## src/rtl/rnf_txrsp.sv

```systemverilog
// RN-F CHI RSP link-layer transmitter: credit-gated two-stage flit pipeline
// with LCrdReturn generation to hand back all held L-credits on deactivation.

package rnf_txrsp_pkg;

  typedef struct packed {
    logic [3:0] qos;
    logic [6:0] tgt_id;
    logic [6:0] src_id;
    logic [7:0] txn_id;
    logic [3:0] opcode;
    logic [1:0] resp_err;
    logic [2:0] resp;
    logic [2:0] fwd_state;
    logic [7:0] dbid;
    logic [3:0] pcrd_type;
    logic       trace_tag;
  } rspflit_t;

  localparam logic [3:0] RSP_LCRDRETURN = 4'h0;

  typedef enum logic [1:0] {
    ST_RUN   = 2'd0,
    ST_DRAIN = 2'd1,
    ST_STOP  = 2'd2
  } state_t;

endpackage

module rnf_txrsp
  import rnf_txrsp_pkg::*;
#(
  parameter int         MAX_CREDITS  = 4,
  parameter logic [6:0] RETURN_TGTID = 7'h00,
  parameter int         CW           = $clog2(MAX_CREDITS + 1)
) (
  input  logic                  clock,
  input  logic                  reset,
  input  logic [$bits(rspflit_t)-1:0] txrsp_flit,
  input  logic                  txrsp_flit_valid,
  output logic                  txrsp_flit_ready,
  input  logic                  txrsp_deact_req,
  output logic                  txrsp_deact_done,
  output logic [$bits(rspflit_t)-1:0] TXRSPFLIT,
  output logic                  TXRSPFLITV,
  output logic                  TXRSPFLITPEND,
  input  logic                  TXRSPLCRDV,
  output logic [CW-1:0]         credit_count,
  output logic                  credit_overflow
);

  localparam logic [CW-1:0] MAX_CNT = CW'(MAX_CREDITS);
  localparam logic [CW-1:0] ONE_CNT = CW'(1);

  state_t        state, state_next;
  logic [CW-1:0] count_q, count_next;
  logic          overflow_q, overflow_set;
  logic          done_q;

  logic          pend_valid, out_valid;
  rspflit_t      pend_flit, out_flit;

  logic          have_credit;
  logic          send;
  rspflit_t      lcrd_flit;
  rspflit_t      send_flit;

  assign have_credit = (count_q != '0);

  // A send needs a held credit and a source: upstream in RUN, a generated
  // LCrdReturn in DRAIN. STOP never sends, even if credits trickle in.
  always_comb begin
    lcrd_flit        = '0;
    lcrd_flit.opcode = RSP_LCRDRETURN;
    lcrd_flit.tgt_id = RETURN_TGTID;
  end

  always_comb begin
    // NOTE: every signal driven from always_comb gets a default first, so no
    // path through the block can leave it unassigned and infer a latch.
    send      = 1'b0;
    send_flit = rspflit_t'(txrsp_flit);
    case (state)
      ST_RUN:   send = have_credit & txrsp_flit_valid;
      ST_DRAIN: begin
        send      = have_credit;
        send_flit = lcrd_flit;
      end
      default:  send = 1'b0;
    endcase
  end

  // Credit arithmetic: next = count - send + grant, saturating at MAX.
  always_comb begin
    count_next   = count_q;
    overflow_set = 1'b0;
    case ({send, TXRSPLCRDV})
      2'b10: count_next = count_q - ONE_CNT;
      2'b01: begin
        if (count_q == MAX_CNT) overflow_set = 1'b1;
        else                    count_next   = count_q + ONE_CNT;
      end
      default: count_next = count_q;
    endcase
  end

  // State register
  always_ff @(posedge clock or negedge reset) begin
    // NOTE: sequential state uses non-blocking assignments so every flop
    // samples pre-edge values regardless of statement order.
    if (!reset) state <= ST_RUN;
    else        state <= state_next;
  end

  // Next-state logic. DRAIN also waits out a same-cycle grant so that no
  // credit is stranded when the link goes quiescent.
  always_comb begin
    state_next = state;
    case (state)
      ST_RUN: begin
        if (txrsp_deact_req) state_next = ST_DRAIN;
      end
      ST_DRAIN: begin
        if (!have_credit && !TXRSPLCRDV && !pend_valid && !out_valid)
          state_next = ST_STOP;
      end
      ST_STOP: begin
        if (!txrsp_deact_req) state_next = ST_RUN;
      end
      default: state_next = ST_RUN;
    endcase
  end

  // Output logic
  always_comb begin
    txrsp_flit_ready = (state == ST_RUN) & have_credit;
    txrsp_deact_done = done_q;
    credit_count     = count_q;
    credit_overflow  = overflow_q;
    TXRSPFLITPEND    = pend_valid;
    TXRSPFLITV       = out_valid;
    TXRSPFLIT        = out_flit;
  end

  always_ff @(posedge clock or negedge reset) begin
    if (!reset) begin
      count_q    <= '0;
      overflow_q <= 1'b0;
      done_q     <= 1'b0;
    end else begin
      count_q    <= count_next;
      overflow_q <= overflow_q | overflow_set;
      done_q     <= (state_next == ST_STOP);
    end
  end

  // Pend stage feeds the output stage one cycle later; the output flit is
  // only reloaded when a flit advances, so it holds while FLITV is low.
  always_ff @(posedge clock or negedge reset) begin
    // NOTE: the flit payload registers are reset too because TXRSPFLIT is a
    // visible output with a defined value out of reset.
    if (!reset) begin
      pend_valid <= 1'b0;
      pend_flit  <= '0;
      out_valid  <= 1'b0;
      out_flit   <= '0;
    end else begin
      pend_valid <= send;
      if (send) pend_flit <= send_flit;
      out_valid  <= pend_valid;
      if (pend_valid) out_flit <= pend_flit;
    end
  end

endmodule
```

## config.mk

```make
export PLATFORM = ihp-sg13g2
export DESIGN_NAME = rnf_txrsp
export DESIGN_NICKNAME = d
export VERILOG_FILES = /design/src/rtl/rnf_txrsp.sv
export SDC_FILE = /design/constraint.sdc
export NUM_CORES = 1
export LEC_CHECK = 0
export BUFFER_PORTS_ARGS = -buffer_cell sg13g2_buf_2
export CAP_MARGIN = 0
export CORE_MARGIN = 20
export CORE_UTILIZATION = 50
export CTS_BUF_LIST = sg13g2_buf_8
export DETAILED_ROUTE_END_ITERATION = 10
export PLACE_DENSITY = 0.8
export SKIP_CTS_REPAIR_TIMING = 1
export SYNTH_ARGS = -nofsm -noshare
export SYNTH_HDL_FRONTEND = slang
export SYNTH_SLANG_ARGS = --single-unit
```

## constraint.sdc

```tcl
create_clock -name clock -period 1.1 [get_ports clock]
set_input_delay 0.11 -clock clock [delete_from_list [all_inputs] [get_ports clock]]
set_output_delay 0.11 -clock clock [all_outputs]
set_load 0.005 [all_outputs]
```

## ihp-sg13g2_excerpts/config.mk

```make
# From ihp-sg13g2/config.mk (excerpt)
# The design's config.mk overrides what is set with ?=.
export DONT_USE_CELLS += \
sg13g2_lgcp_1 \
sg13g2_sighold \
sg13g2_slgcp_1 \
sg13g2_dfrbp_2
export IO_PLACER_V ?= Metal2
export IO_PLACER_H ?= Metal3
export MIN_ROUTING_LAYER    ?= Metal2
export MAX_ROUTING_LAYER    ?= Metal5
```

## ihp-sg13g2_excerpts/tech.lef

```lef
# From ihp-sg13g2/lef/sg13g2_tech.lef (excerpt)
LAYER Metal2
  TYPE ROUTING ;
  DIRECTION VERTICAL ;
  PITCH 0.48 ;
  WIDTH 0.20 ;
END Metal2
LAYER Metal3
  TYPE ROUTING ;
  DIRECTION HORIZONTAL ;
  PITCH 0.42 ;
  WIDTH 0.20 ;
END Metal3
LAYER Metal4
  TYPE ROUTING ;
  DIRECTION VERTICAL ;
  PITCH 0.48 ;
  WIDTH 0.20 ;
END Metal4
LAYER Metal5
  TYPE ROUTING ;
  DIRECTION HORIZONTAL ;
  PITCH 0.42 ;
  WIDTH 0.20 ;
END Metal5
# From ihp-sg13g2/lef/sg13g2_stdcell.lef (excerpt)
SITE CoreSite
  CLASS CORE ;
  SIZE 0.48 BY 3.78 ;
END CoreSite
```

## ihp-sg13g2_excerpts/setRC.tcl

```tcl
# From ihp-sg13g2/setRC.tcl (excerpt)
# Resistance in kohm and capacitance in pF, per um of wire. Final timing uses extracted values instead.
set_layer_rc -layer Metal2 -resistance 2.53519E-03 -capacitance 1.69121E-04
set_layer_rc -layer Metal3 -resistance 1.54329E-03 -capacitance 1.82832E-04
set_layer_rc -layer Metal4 -resistance 6.31424E-04 -capacitance 1.66454E-04
set_layer_rc -layer Metal5 -resistance 6.84051E-04 -capacitance 8.57431E-05
set_wire_rc -signal -resistance 2.07259E-03 -capacitance 1.73072E-04
set_wire_rc -clock -resistance 2.48603E-03 -capacitance 1.44812E-04
```

## ihp-sg13g2_excerpts/cells.lib

```liberty
/* An excerpt, not the whole library; the values are those that the flow read. Cells: for some kinds
   of gate, the type with the most instances after synthesis of the first run. Some cells of the
   worst setup path after synthesis of the first run are included. Delay tables are given for some
   arcs of that path. Of an arc's conditions, only those that set its delay on the path are kept.
   Everything else is left out. */
/* ihp-sg13g2/lib/sg13g2_stdcell_typ_1p20V_25C.lib */
library (sg13g2_stdcell_typ_1p20V_25C) {
  delay_model : table_lookup;
  capacitive_load_unit (1,pf);
  leakage_power_unit : "1pW";
  time_unit : "1ns";
  voltage_unit : "1V";
  nom_temperature : 25;
  nom_voltage : 1.2;
  operating_conditions (sg13g2_stdcell_typ_1p20V_25C) {
    process : 1;
    temperature : 25;
    voltage : 1.2;
  }
  lu_table_template (TIMING_DELAY_7x7ds1) {
    variable_1 : input_net_transition;
    variable_2 : total_output_net_capacitance;
  }
  cell (sg13g2_buf_16) {
    area : 45.36;
    pin (X) {
      direction : "output";
      function : "A";
      timing () {
        related_pin : "A";
        timing_sense : positive_unate;
        timing_type : combinational;
        cell_rise (TIMING_DELAY_7x7ds1) {
          index_1 ("0.0186, 0.0966, 0.174, 0.3294, 0.6408, 1.263, 2.5074");
          index_2 ("0.001, 0.3744, 0.624, 1.0368, 1.728, 2.88, 4.8");
          values ( \
            "0.0559696, 0.129942, 0.174003, 0.246122, 0.366899, 0.567565, 0.901839", \
            "0.09361, 0.168776, 0.212744, 0.284899, 0.405533, 0.606663, 0.940961", \
            "0.118026, 0.195208, 0.238981, 0.311206, 0.431669, 0.632459, 0.966917", \
            "0.153532, 0.234971, 0.278392, 0.350112, 0.470125, 0.670778, 1.00496", \
            "0.20233, 0.294003, 0.336776, 0.408536, 0.527923, 0.72739, 1.06152", \
            "0.267844, 0.375442, 0.419163, 0.490642, 0.60992, 0.808407, 1.14129", \
            "0.357741, 0.487835, 0.534002, 0.609052, 0.728364, 0.926306, 1.25873" \
          );
        }
      }
    }
    pin (A) {
      direction : "input";
      capacitance : 0.0170499;
      rise_capacitance : 0.0173358;
      fall_capacitance : 0.016764;
    }
  }
  cell (sg13g2_dfrbpq_1) {
    area : 48.9888;
    cell_leakage_power : 510.516;
    pin (Q) {
      direction : "output";
      function : "IQ";
    }
    pin (CLK) {
      direction : "input";
      capacitance : 0.00276968;
      rise_capacitance : 0.00296935;
      fall_capacitance : 0.00253673;
    }
    pin (D) {
      direction : "input";
      capacitance : 0.00141962;
      rise_capacitance : 0.00140953;
      fall_capacitance : 0.00142972;
    }
    pin (RESET_B) {
      direction : "input";
      capacitance : 0.00508666;
      rise_capacitance : 0.00509659;
      fall_capacitance : 0.00507838;
    }
    ff (IQ,IQN) {
      clear : "RESET_B'";
      clocked_on : "CLK";
      next_state : "D";
    }
  }
  cell (sg13g2_nand2_1) {
    area : 7.2576;
    cell_leakage_power : 81.2456;
    pin (Y) {
      direction : "output";
      function : "!(A*B)";
    }
    pin (A) {
      direction : "input";
      capacitance : 0.00288593;
      rise_capacitance : 0.00292764;
      fall_capacitance : 0.00284422;
    }
    pin (B) {
      direction : "input";
      capacitance : 0.00297812;
      rise_capacitance : 0.00309603;
      fall_capacitance : 0.0028602;
    }
  }
  cell (sg13g2_o21ai_1) {
    area : 9.072;
    cell_leakage_power : 126.64;
    pin (Y) {
      direction : "output";
      function : "!((A1+A2)*B1)";
      timing () {
        related_pin : "B1";
        timing_sense : negative_unate;
        timing_type : combinational;
        when : "(!A1 * A2)";
        cell_rise (TIMING_DELAY_7x7ds1) {
          index_1 ("0.0186, 0.0966, 0.174, 0.3294, 0.6408, 1.263, 2.5074");
          index_2 ("0.001, 0.0234, 0.039, 0.0648, 0.108, 0.18, 0.3");
          values ( \
            "0.0262113, 0.103863, 0.156151, 0.242507, 0.386914, 0.627693, 1.0289", \
            "0.049992, 0.147256, 0.200681, 0.287231, 0.43188, 0.672791, 1.0747", \
            "0.0625123, 0.18345, 0.241251, 0.329751, 0.474512, 0.715363, 1.11694", \
            "0.0802571, 0.241576, 0.311932, 0.411152, 0.56194, 0.803997, 1.20556", \
            "0.103777, 0.328262, 0.421662, 0.547293, 0.722422, 0.979961, 1.38616", \
            "0.13537, 0.446501, 0.576663, 0.744918, 0.972709, 1.28196, 1.72688", \
            "0.176977, 0.604649, 0.788552, 1.02673, 1.33513, 1.7471, 2.29607" \
          );
        }
      }
    }
    pin (A1) {
      direction : "input";
      capacitance : 0.00337155;
      rise_capacitance : 0.00346418;
      fall_capacitance : 0.00327892;
    }
    pin (A2) {
      direction : "input";
      capacitance : 0.0033406;
      rise_capacitance : 0.00352754;
      fall_capacitance : 0.00315366;
    }
    pin (B1) {
      direction : "input";
      capacitance : 0.00320963;
      rise_capacitance : 0.00329962;
      fall_capacitance : 0.00311964;
    }
  }
}
```

-- The excerpt's cells in the synthesized netlist of the first run
- instances and area (library cell ; number ; area of all instances (µm²)):
    dfrbpq_1 ; 110 ; 5388.8
    nand2_1 ; 105 ; 762.0
    o21ai_1 ; 55 ; 499.0
    buf_16 ; 1 ; 45.4
    types not in the excerpt (22) ; 107 ; 1558.5
    total ; 378 ; 8253.7

-- Worst setup path after synthesis of the first run, arc by arc
OpenSTA, ideal clock, no wires.
- path type: reg2reg
- launch clock arrival: 0.0000 ns
- arcs (library cell ; pins ; edge in and out ; slew at the input (ns) ; output load (pF) ; cell delay (ns)):
    dfrbpq_1 ; CLK -> Q ; rise -> fall ; 0.0000 ; 0.0280 ; 0.2104
    nor3_2 ; A -> Y ; fall -> rise ; 0.0924 ; 0.0114 ; 0.1405
    or3_1 ; C -> X ; rise -> rise ; 0.1149 ; 0.0087 ; 0.1212
    buf_8 ; A -> X ; rise -> rise ; 0.0494 ; 0.0253 ; 0.0804
    buf_16 ; A -> X ; rise -> rise ; 0.0275 ; 0.0702 ; 0.0740
    buf_8 ; A -> X ; rise -> rise ; 0.0316 ; 0.0310 ; 0.0740
    nand2_1 ; B -> Y ; rise -> fall ; 0.0294 ; 0.0031 ; 0.0474
    o21ai_1 ; B1 -> Y ; fall -> rise ; 0.0336 ; 0.0014 ; 0.0323
- arrival time: 0.7801 ns
- data required time: 0.9729 ns
- slack: 0.1928 ns

==> flow_metrics.env, run 1 <==
export IMPL_drv_fanout=1
export IMPL_cts_path_max_buffers=2
export IMPL_htreeDepth=4
export IMPL_ys_ff_latch=110
export IMPL_antenna_left=0
export IMPL_min_path_type="input pin to flop"
export IMPL_yosysWarnings=1
export IMPL_power_mw=15.65
export IMPL_drcViolationCount=0
export IMPL_wl_per_cell_um=27.83
export IMPL_whs_ps=48.28
export IMPL_grt_overflow=0
export IMPL_drt_initial_drc_count=95
export IMPL_cp_end_kind="flop"
export IMPL_p_int_mw=11.98
export IMPL_pre_cts_ws_ps=36.62
export IMPL_grt_pass1_vias=3467
export IMPL_fin_nets=607
export IMPL_clock_sinks=110
export IMPL_drv_slew=0
export IMPL_slew_headroom=0.9068
export IMPL_clkPwrFrac=0.130
export IMPL_taps=0
export IMPL_floorplan_initialDensity=0.5163
export IMPL_placedCellCount=532
export IMPL_cts_root_buffer="buf_8"
export IMPL_drive_gt1_frac=0.3031
export IMPL_wirelength_um=15340
export IMPL_use_metal4=0
export IMPL_pwr_share_comb=0.310
export IMPL_skew_ps=4.508
export IMPL_critPathKind="flop to flop"
export IMPL_die_width_um=168.5
export IMPL_layout_cells_non_filler=551
export IMPL_fin_ws_ps=90.87
export IMPL_dr_pass1_iters=4
export IMPL_use_metal3=0.1207
export IMPL_start_kind="flop"
export IMPL_status="finished with violations"
export IMPL_critPathBufInv=3
export IMPL_cpMaxStageDelayCell="buf_1"
export IMPL_finalCritPeriodShare=0.9174
export IMPL_hpwlAfterDp_um=12200
export IMPL_worstMarginPinSlew_ps=233.6
export IMPL_cts_tree="built"
export IMPL_maxCapViolCount=0
export IMPL_holdPathStages=3
export IMPL_fp_coreArea_mm2=0.01599
export IMPL_hold_start="txrsp_flit[13]"
export IMPL_area_growth_syn_to_layout_pct=22.16
export IMPL_clk_latency_ps=230
export IMPL_rows=33
export IMPL_final_core_util=0.6307
export IMPL_critPathTopFamily="buffers and inverters"
export IMPL_min_to="pend_flit[13]"
export IMPL_finalHoldViolCount=0
export IMPL_swShare=0.2347
export IMPL_grt_use_total=0.07485
export IMPL_syn_nets=434
export IMPL_syn_avg_cell_area_um2=21.84
export IMPL_synth_cell_types=26
export IMPL_rr_startpoint="state[0]"
export IMPL_io_pin_count=115
export IMPL_portBuffers=114
export IMPL_p_per_area_mw_per_mm2=1552
export IMPL_die_height_um=168.5
export IMPL_fin_tns_setup_ps=0
export IMPL_cts_buffers=17
export IMPL_cts_clk_slew_worst_paths_ps=30
export IMPL_grt_max_degree=17
export IMPL_fin_area_mm2=0.01008
export IMPL_ff2ff_path_depth=6
export IMPL_grt_pass1_wl_um=23530
export IMPL_max_stage_delay_ps=190
export IMPL_synthCells=378
export IMPL_gp_congestion=0.5461
export IMPL_avgViaCountPerCell=5.704
export IMPL_layout_min_cycle_time_ps=1009
export IMPL_use_metal2=0.1864
export IMPL_rrSetupSlack_ps=90
export IMPL_diodes=0
export IMPL_busiest_layer="Metal2"
export IMPL_via_count=3143
export IMPL_rr_endpoint="pend_flit[43]"
export IMPL_crit_required_ps=1200
export IMPL_switching_power_mw=3.673
export IMPL_syn_area_mm2=0.008254
export IMPL_place_area_mm2=0.009667
export IMPL_rsz0062_at_grt="no"
export IMPL_arrival_ps=1110
export IMPL_max_freq_mhz=990.9
export IMPL_antenna_found_initial=0
export IMPL_seqPwrFrac=0.560
export IMPL_die_area_mm2=0.02839
export IMPL_crit_chain="buf_1 -> nand2_1 -> buf_2 -> buf_1 -> nand2_1 -> o21ai_1"
export IMPL_crit_fanout=8
export IMPL_violations="max-fanout violations"
export IMPL_p_leak_nw=442.1
export IMPL_ys_seq_area_frac=0.6529
export IMPL_setup_viol=0
export IMPL_ir_drop_mv=13.24
-- how the worst max path moves through the flow --
stage                          startpoint  slack [ps]            end  cells past startpoint
after floorplan           credit_count[1]         190  pend_flit[20]                      7
after global placement    credit_count[1]          60  pend_flit[35]                      6
after detailed placement  credit_count[1]          40  pend_flit[17]                      6
after CTS                 credit_count[1]          30  pend_flit[17]                      6
after global routing             state[0]           6  pend_flit[43]                      6
final                            state[0]          90  pend_flit[43]                      6
-- layout by cell type (no fill, tap or decap), drive strengths merged --
| cell | n |
|---|---|
| inv | 7 |
| and4 | 1 |
| a21o | 1 |
| nor2 | 3 |
| dfrbpq | 110 |
| and2 | 1 |
| xor2 | 2 |
| nand3 | 2 |
| nand4 | 1 |
| nor4 | 2 |
| nor2b | 1 |
| or3 | 1 |
| or4 | 1 |
| a21oi | 3 |
| nand2b | 1 |
| mux2 | 51 |
| nor3 | 5 |
| or2 | 1 |
| buf | 196 |
| nand2 | 105 |
| o21ai | 55 |
| a22oi | 1 |
-- tightest hold or removal path, cell delays in order --
cell and delay [ps]:
buf_2 60, nand2_1 30, o21ai_1 40
-- registers in the layout (all words and copies together) (netlist names) --
register,flops
TXRSPFLIT,51
credit_overflow,1
TXRSPFLITV,1
state,1
TXRSPFLITPEND,1
pend_flit,51
credit_count,3
txrsp_deact_done,1
-- cells by family (layout without fill, tap and decap cells) --
kind of cell | Yosys count | in the layout | share of synthesized area
simple gates | 125 | 125 | 0.1169
buf+inv | 30 | 203 | 0.04792
compound gates | 60 | 60 | 0.06660
xor+xnor | 2 | 2 | 0.003517
flops | 110 | 110 | 0.6529
mux | 51 | 51 | 0.1121
-- cell type report --
type | count | area, um2
fillers | 774 | 5904
clock buffers | 17 | 401.0
flip-flops and latches | 110 | 5389
inverters | 5 | 27.22
clock inverters | 2 | 10.89
multi-input cells | 238 | 2471
repair buffers | 179 | 1784
-- power by group through the flow --
stage | clock, mW | sequential (mW) | combinational (mW)
6_report | 2.03 | 8.77 | 4.85
5_1_grt | 2.20 | 8.92 | 5.33
4_1_cts | 2.09 | 8.79 | 4.92
3_5_place_dp | 0 | 8.84 | 4.90
3_3_place_gp | 0 | 8.80 | 4.76
2_1_floorplan | 0 | 8.69 | 2.91
-- synthesized netlist by cell type, drive strengths merged --
library cell	instances	area, um2
or2	1	9.072
nor4	2	21.77
xor2	2	29.03
dfrbpq	110	5389
a22oi	1	10.85
a21o	1	12.70
nor3	5	52.62
or3	1	12.70
mux2	51	925.3
nand4	1	10.89
o21ai	55	499.0
nand2b	1	9.072
nand3	2	18.14
or4	1	14.52
and2	1	9.072
nor2	3	21.77
a21oi	3	27.22
nand2	105	762.0
buf	25	368.3
nor2b	1	9.072
inv	5	27.22
and4	1	14.52
-- per-layer routing --
metal / wire, um / part of all wire
Metal2: 8373 / 0.55
Metal3: 6893 / 0.45
Metal5: 0 / 0
Metal4: 70 / 0.0046
No activity file was read; power rests on OpenSTA's default activity.
==> run 2, diff against run 1 <==
- MAX_ROUTING_LAYER: default -> Metal4
- TNS_END_PERCENT: default -> 30
==> run 2 against run 1 <==
Compared with the run above:
- clock skew hardly changed
- utilization stayed put
- combinational power hardly changed
- the run still ends with max-fanout violations unresolved
- total power hardly changed
- worst hold slack better by 0.86 ps
- global-route usage is 2.9 points higher
- critical path depth stayed put
- worst setup slack better by 4.2 ps
==> flow_metrics.env, run 2 (synthesis gave the netlist of run 1 again) <==
export IMPL_cts_clk_slew_worst_paths_ps=30
export IMPL_rsz0062_at_grt="no"
export IMPL_critPathKind="flop to flop"
export IMPL_gp_congestion=0.6800
export IMPL_worstMarginPinSlew_ps=236.1
export IMPL_fillers=774
export IMPL_setup_viol=0
export IMPL_arrival_ps=1100
export IMPL_grt_pass1_wl_um=23580
export IMPL_metal2_length_um=8297
export IMPL_antenna_left=0
export IMPL_taps=0
export IMPL_drive_gt1_frac=0.3031
export IMPL_fp_coreArea_mm2=0.01599
export IMPL_layout_commonest_cell="buf_2"
export IMPL_die_width_um=168.5
export IMPL_drt_initial_drc_count=116
export IMPL_cts_tree="built"
export IMPL_cts_path_max_buffers=2
export IMPL_floorplan_initialDensity=0.5163
export IMPL_final_core_util=0.6307
export IMPL_via_count=3150
export IMPL_fin_tns_setup_ps=0
export IMPL_io_pin_count=115
export IMPL_status="finished with violations"
export IMPL_critPathTopFamily="buffers and inverters"
export IMPL_layout_min_cycle_time_ps=1005
export IMPL_wl_metal4_um=100
export IMPL_rows=33
export IMPL_fin_nets=607
export IMPL_grt_max_degree=17
export IMPL_drv_slew=0
export IMPL_violations="max-fanout violations"
export IMPL_skew_ps=4.071
export IMPL_wl_per_cell_um=27.77
export IMPL_dr_pass1_iters=4
export IMPL_wirelength_um=15300
export IMPL_cpMaxStageDelayCell="buf_1"
export IMPL_power_mw=15.64
export IMPL_maxCapViolCount=0
export IMPL_drcViolationCount=0
export IMPL_p_leak_nw=442.1
export IMPL_max_stage_delay_ps=190
export IMPL_crit_required_ps=1200
export IMPL_min_path_type="input pin to flop"
export IMPL_diodes=0
export IMPL_finalCritPeriodShare=0.9136
export IMPL_finalHoldViolCount=0
export IMPL_start_kind="flop"
export IMPL_crit_fanout=8
export IMPL_cts_root_buffer="buf_8"
export IMPL_antenna_found_initial=0
export IMPL_htreeDepth=4
export IMPL_clk_latency_ps=230
export IMPL_cp_end_kind="flop"
export IMPL_grt_use_total=0.1037
export IMPL_cts_buffers=17
export IMPL_critPathBufInv=3
export IMPL_area_growth_syn_to_layout_pct=22.16
export IMPL_hpwlAfterDp_um=12200
export IMPL_p_per_area_mw_per_mm2=1551
export IMPL_grt_overflow=0
export IMPL_layout_common_cells="134 x buf_2, 110 x dfrbpq_1, 105 x nand2_1, 55 x o21ai_1, 51 x mux2_1"
export IMPL_clock_sinks=110
export IMPL_die_height_um=168.5
export IMPL_drv_fanout=1
export IMPL_avgViaCountPerCell=5.717
export IMPL_grt_pass1_vias=3484
export IMPL_portBuffers=114
export IMPL_crit_chain="buf_1 -> nand2_1 -> buf_2 -> buf_1 -> nand2_1 -> o21ai_1"
export IMPL_max_freq_mhz=995.1
export IMPL_slew_headroom=0.9058
export IMPL_ir_drop_mv=12.95
export IMPL_die_area_mm2=0.02839
export IMPL_wl_metal3_um=6901
## run 2: cell counts in the layout (fill, tap and decap cells not counted)
No cell type changed its count.
## run 2: report_power, final
part           switching [mW]  internal [mW]  total [mW]
sequential              0.644           8.13        8.77
combinational            2.12           2.72        4.84
clock                   0.893           1.13        2.03
## run 2: worst paths after layout
| path | from | endpoint | slack [ps] | cells after the start |
|---|---|---|---|---|
| worst min-delay path | txrsp_flit[13] | pend_flit[13] | 50 | 3 |
| worst max register to register | state[0] | pend_flit[43] | 100 | 6 |
| worst max-delay path | state[0] | pend_flit[43] | 100 | 6 |
| min in group asynchronous | reset | TXRSPFLIT[40] | 150 | 1 |
| max in group asynchronous | reset | TXRSPFLIT[18] | 490 | 3 |
| worst min register to register | pend_flit[13] | pend_flit[13] | 280 | 2 |
## run 2: metrics by stage
stage               cells  setup slack, ps  hold slack, ps  area, um2
finish                551            95.04           49.15      10080
global route          551            15.22           17.86      10080
CTS                   551            27.31           33.24      10080
detailed placement    532            36.62           274.8       9667
global placement      532            64.80           270.9       9667
floorplan             378            192.8           207.0       8254
## run 2: per-layer routing
layer,global-route usage,vias up,share of wire
Metal5,-,-,0
Metal4,0,0,0.0065
Metal3,0.1218,22,0.45
Metal2,0.1835,1419,0.54
Metal1,-,1709,-
## run 2: layout make-up
cell class	count	area [um2]	share of cell area
sequential	110	5389	0.5345
multi-input combinational	238	2471	0.2451
timing repair buffer	179	1784	0.1769
clock buffer	17	401.0	0.03977
inverter	5	27.22	0.002699
clock inverter	2	10.89	0.001080
## run 2: worst min-delay path, delay by kind of cell
kind                   cells  cell delay (ps)
buffers and inverters      1               60
AOI/OAI and AO/OA          1               40
and+or+nand+nor            1               30
==> run 3, diff against run 2 <==
- CORE_UTILIZATION: 50 -> 49
- PLACE_DENSITY: 0.8 -> 0.82
- clock period: 1.1 -> 0.85 ns (I/O delays scaled with it)
==> run 3 against run 2 <==
Compared with the run above:
- the flow finishes with violations (max-fanout violations, negative setup slack)
- utilization is 3.0 points higher
- flip-flop and latch count unchanged
- clock-buffer cell count unchanged
- clock skew rose by 1.1 ps
- die area is 1.6% higher
- first-iteration DRC count increased by 23%
- critical path depth unchanged
- worst hold slack got worse by 25 ps
- via count grew 5.8%
- sequential power rose by 30%
- global-route usage is 0.066 points lower
- maximum frequency increased by 5.3%
- critical endpoint is now pend_flit[30]
- highest routed layer unchanged
==> flow_metrics.env, run 3 (synthesis gave the netlist of run 1 again) <==
export IMPL_status="finished with violations"
export IMPL_violations="max-fanout violations, negative setup slack"
export IMPL_fp_coreArea_mm2=0.01617
export IMPL_place_area_mm2=0.009898
export IMPL_drcViolationCount=0
export IMPL_taps=0
export IMPL_maxCapViolCount=0
export IMPL_antenna_found_initial=0
export IMPL_antenna_left=0
export IMPL_grt_max_degree=17
export IMPL_wirelength_um=16000
export IMPL_max_freq_mhz=1048
export IMPL_cts_root_buffer="buf_8"
export IMPL_drv_fanout=1
export IMPL_ir_drop_mv=22.02
export IMPL_floorplan_initialDensity=0.5105
export IMPL_grt_pass1_vias=3600
export IMPL_portBuffers=114
export IMPL_finalHoldViolCount=0
export IMPL_layout_cells_non_filler=573
export IMPL_area_growth_syn_to_layout_pct=29.39
export IMPL_min_path_type="input pin to flop"
export IMPL_clock_sinks=110
export IMPL_arrival_ps=1040
export IMPL_rsz0062_at_grt="yes"
export IMPL_dr_pass1_iters=4
export IMPL_via_count=3332
export IMPL_critPathKind="flop to flop"
export IMPL_placedCellCount=539
export IMPL_p_per_area_mw_per_mm2=2027
export IMPL_die_height_um=169.8
export IMPL_rows=33
export IMPL_layout_commonest_cell="buf_2"
export IMPL_die_width_um=169.8
export IMPL_cts_path_max_buffers=2
export IMPL_cts_clk_slew_worst_paths_ps=40
export IMPL_crit_required_ps=940
export IMPL_drt_initial_drc_count=143
export IMPL_drv_slew=0
export IMPL_wl_per_cell_um=27.92
export IMPL_crit_fanout=8
export IMPL_clk_latency_ps=230
export IMPL_grt_overflow=0
export IMPL_io_pin_count=115
export IMPL_cts_buffers=17
export IMPL_fillers=730
export IMPL_rrSetupSlack_ps=-100
export IMPL_fin_area_mm2=0.01068
export IMPL_die_area_mm2=0.02883
export IMPL_fin_nets=616
export IMPL_slew_headroom=0.9310
export IMPL_hpwlAfterDp_um=12420
export IMPL_whs_ps=24.55
export IMPL_avgViaCountPerCell=5.815
export IMPL_start_kind="flop"
export IMPL_layout_common_cells="138 x buf_2, 105 x dfrbpq_1, 76 x nand2_1, 55 x o21ai_1, 51 x mux2_1"
export IMPL_grt_pass1_wl_um=24030
export IMPL_diodes=0
export IMPL_gp_congestion=0.6552
export IMPL_cts_tree="built"
export IMPL_setup_viol=51
export IMPL_worstMarginPinSlew_ps=173.0
export IMPL_cp_end_kind="flop"
export IMPL_skew_ps=5.158
export IMPL_htreeDepth=4
export IMPL_fin_ws_ps=-104.4
export IMPL_grt_use_total=0.1030
export IMPL_drive_gt1_frac=0.3892
export IMPL_p_leak_nw=430.5
export IMPL_finalCritPeriodShare=1.123
export IMPL_layout_min_cycle_time_ps=954.4
==> run 3: path summary, 6_finish.rpt <==
check,start,cells after the start,endpoint
setup reg to reg,credit_count[1],6,pend_flit[30]
min in group asynchronous,reset,1,TXRSPFLIT[9]
setup / recovery,credit_count[1],6,pend_flit[30]
hold reg to reg,credit_overflow,1,credit_overflow
max in group asynchronous,reset,3,TXRSPFLIT[24]
hold / removal,txrsp_flit[12],3,pend_flit[12]
==> run 3: through the flow <==
stage               setup TNS [ps]  power, mW  utilization  setup slack (ps)
floorplan                    -1015      15.34            -            -22.43
global placement             -1356      17.74       0.6122            -51.98
detailed placement           -3299      18.05       0.6122            -138.7
CTS                          -4068      20.83       0.6421            -176.5
global route                 -5619      22.61       0.6606            -152.8
finish                       -2536      21.64       0.6606            -104.4
==> run 3: worst max-delay path, cell delays in order, from the launching register on <==
cell	delay, ps
dfrbpq_2	190
nor3_2	40
or3_1	190
buf_8	110
buf_16	80
buf_16	70
o21ai_1	120
==> run 3: report_power, final <==
part	internal [mW]	total, mW	switching [mW]
Clock	1.51	2.77	1.26
Sequential	10.5	11.4	0.903
Combinational	4.37	7.43	3.06
Total	16.4	21.6	5.23
==> run 3: layout make-up <==
type,count,area [um2],area share
sequential,110,5398,0.5054
inverter,5,27.22,0.002548
clock inverter,15,81.65,0.007645
multi-input combinational,238,2600,0.2435
timing repair buffer,188,2172,0.2034
clock buffer,17,401.0,0.03755
==> run 3: layer usage <==
| metal | vias to the layer above | routed length [um] | part of all wire | global-route usage |
|---|---|---|---|---|
| Metal2 | 1535 | 8884 | 0.56 | 0.1917 |
| Metal4 | 0 | 326 | 0.020 | 0.0009571 |
| Metal5 | - | 0 | 0 | - |
| Metal1 | 1741 | - | - | - |
| Metal3 | 56 | 6786 | 0.42 | 0.1131 |
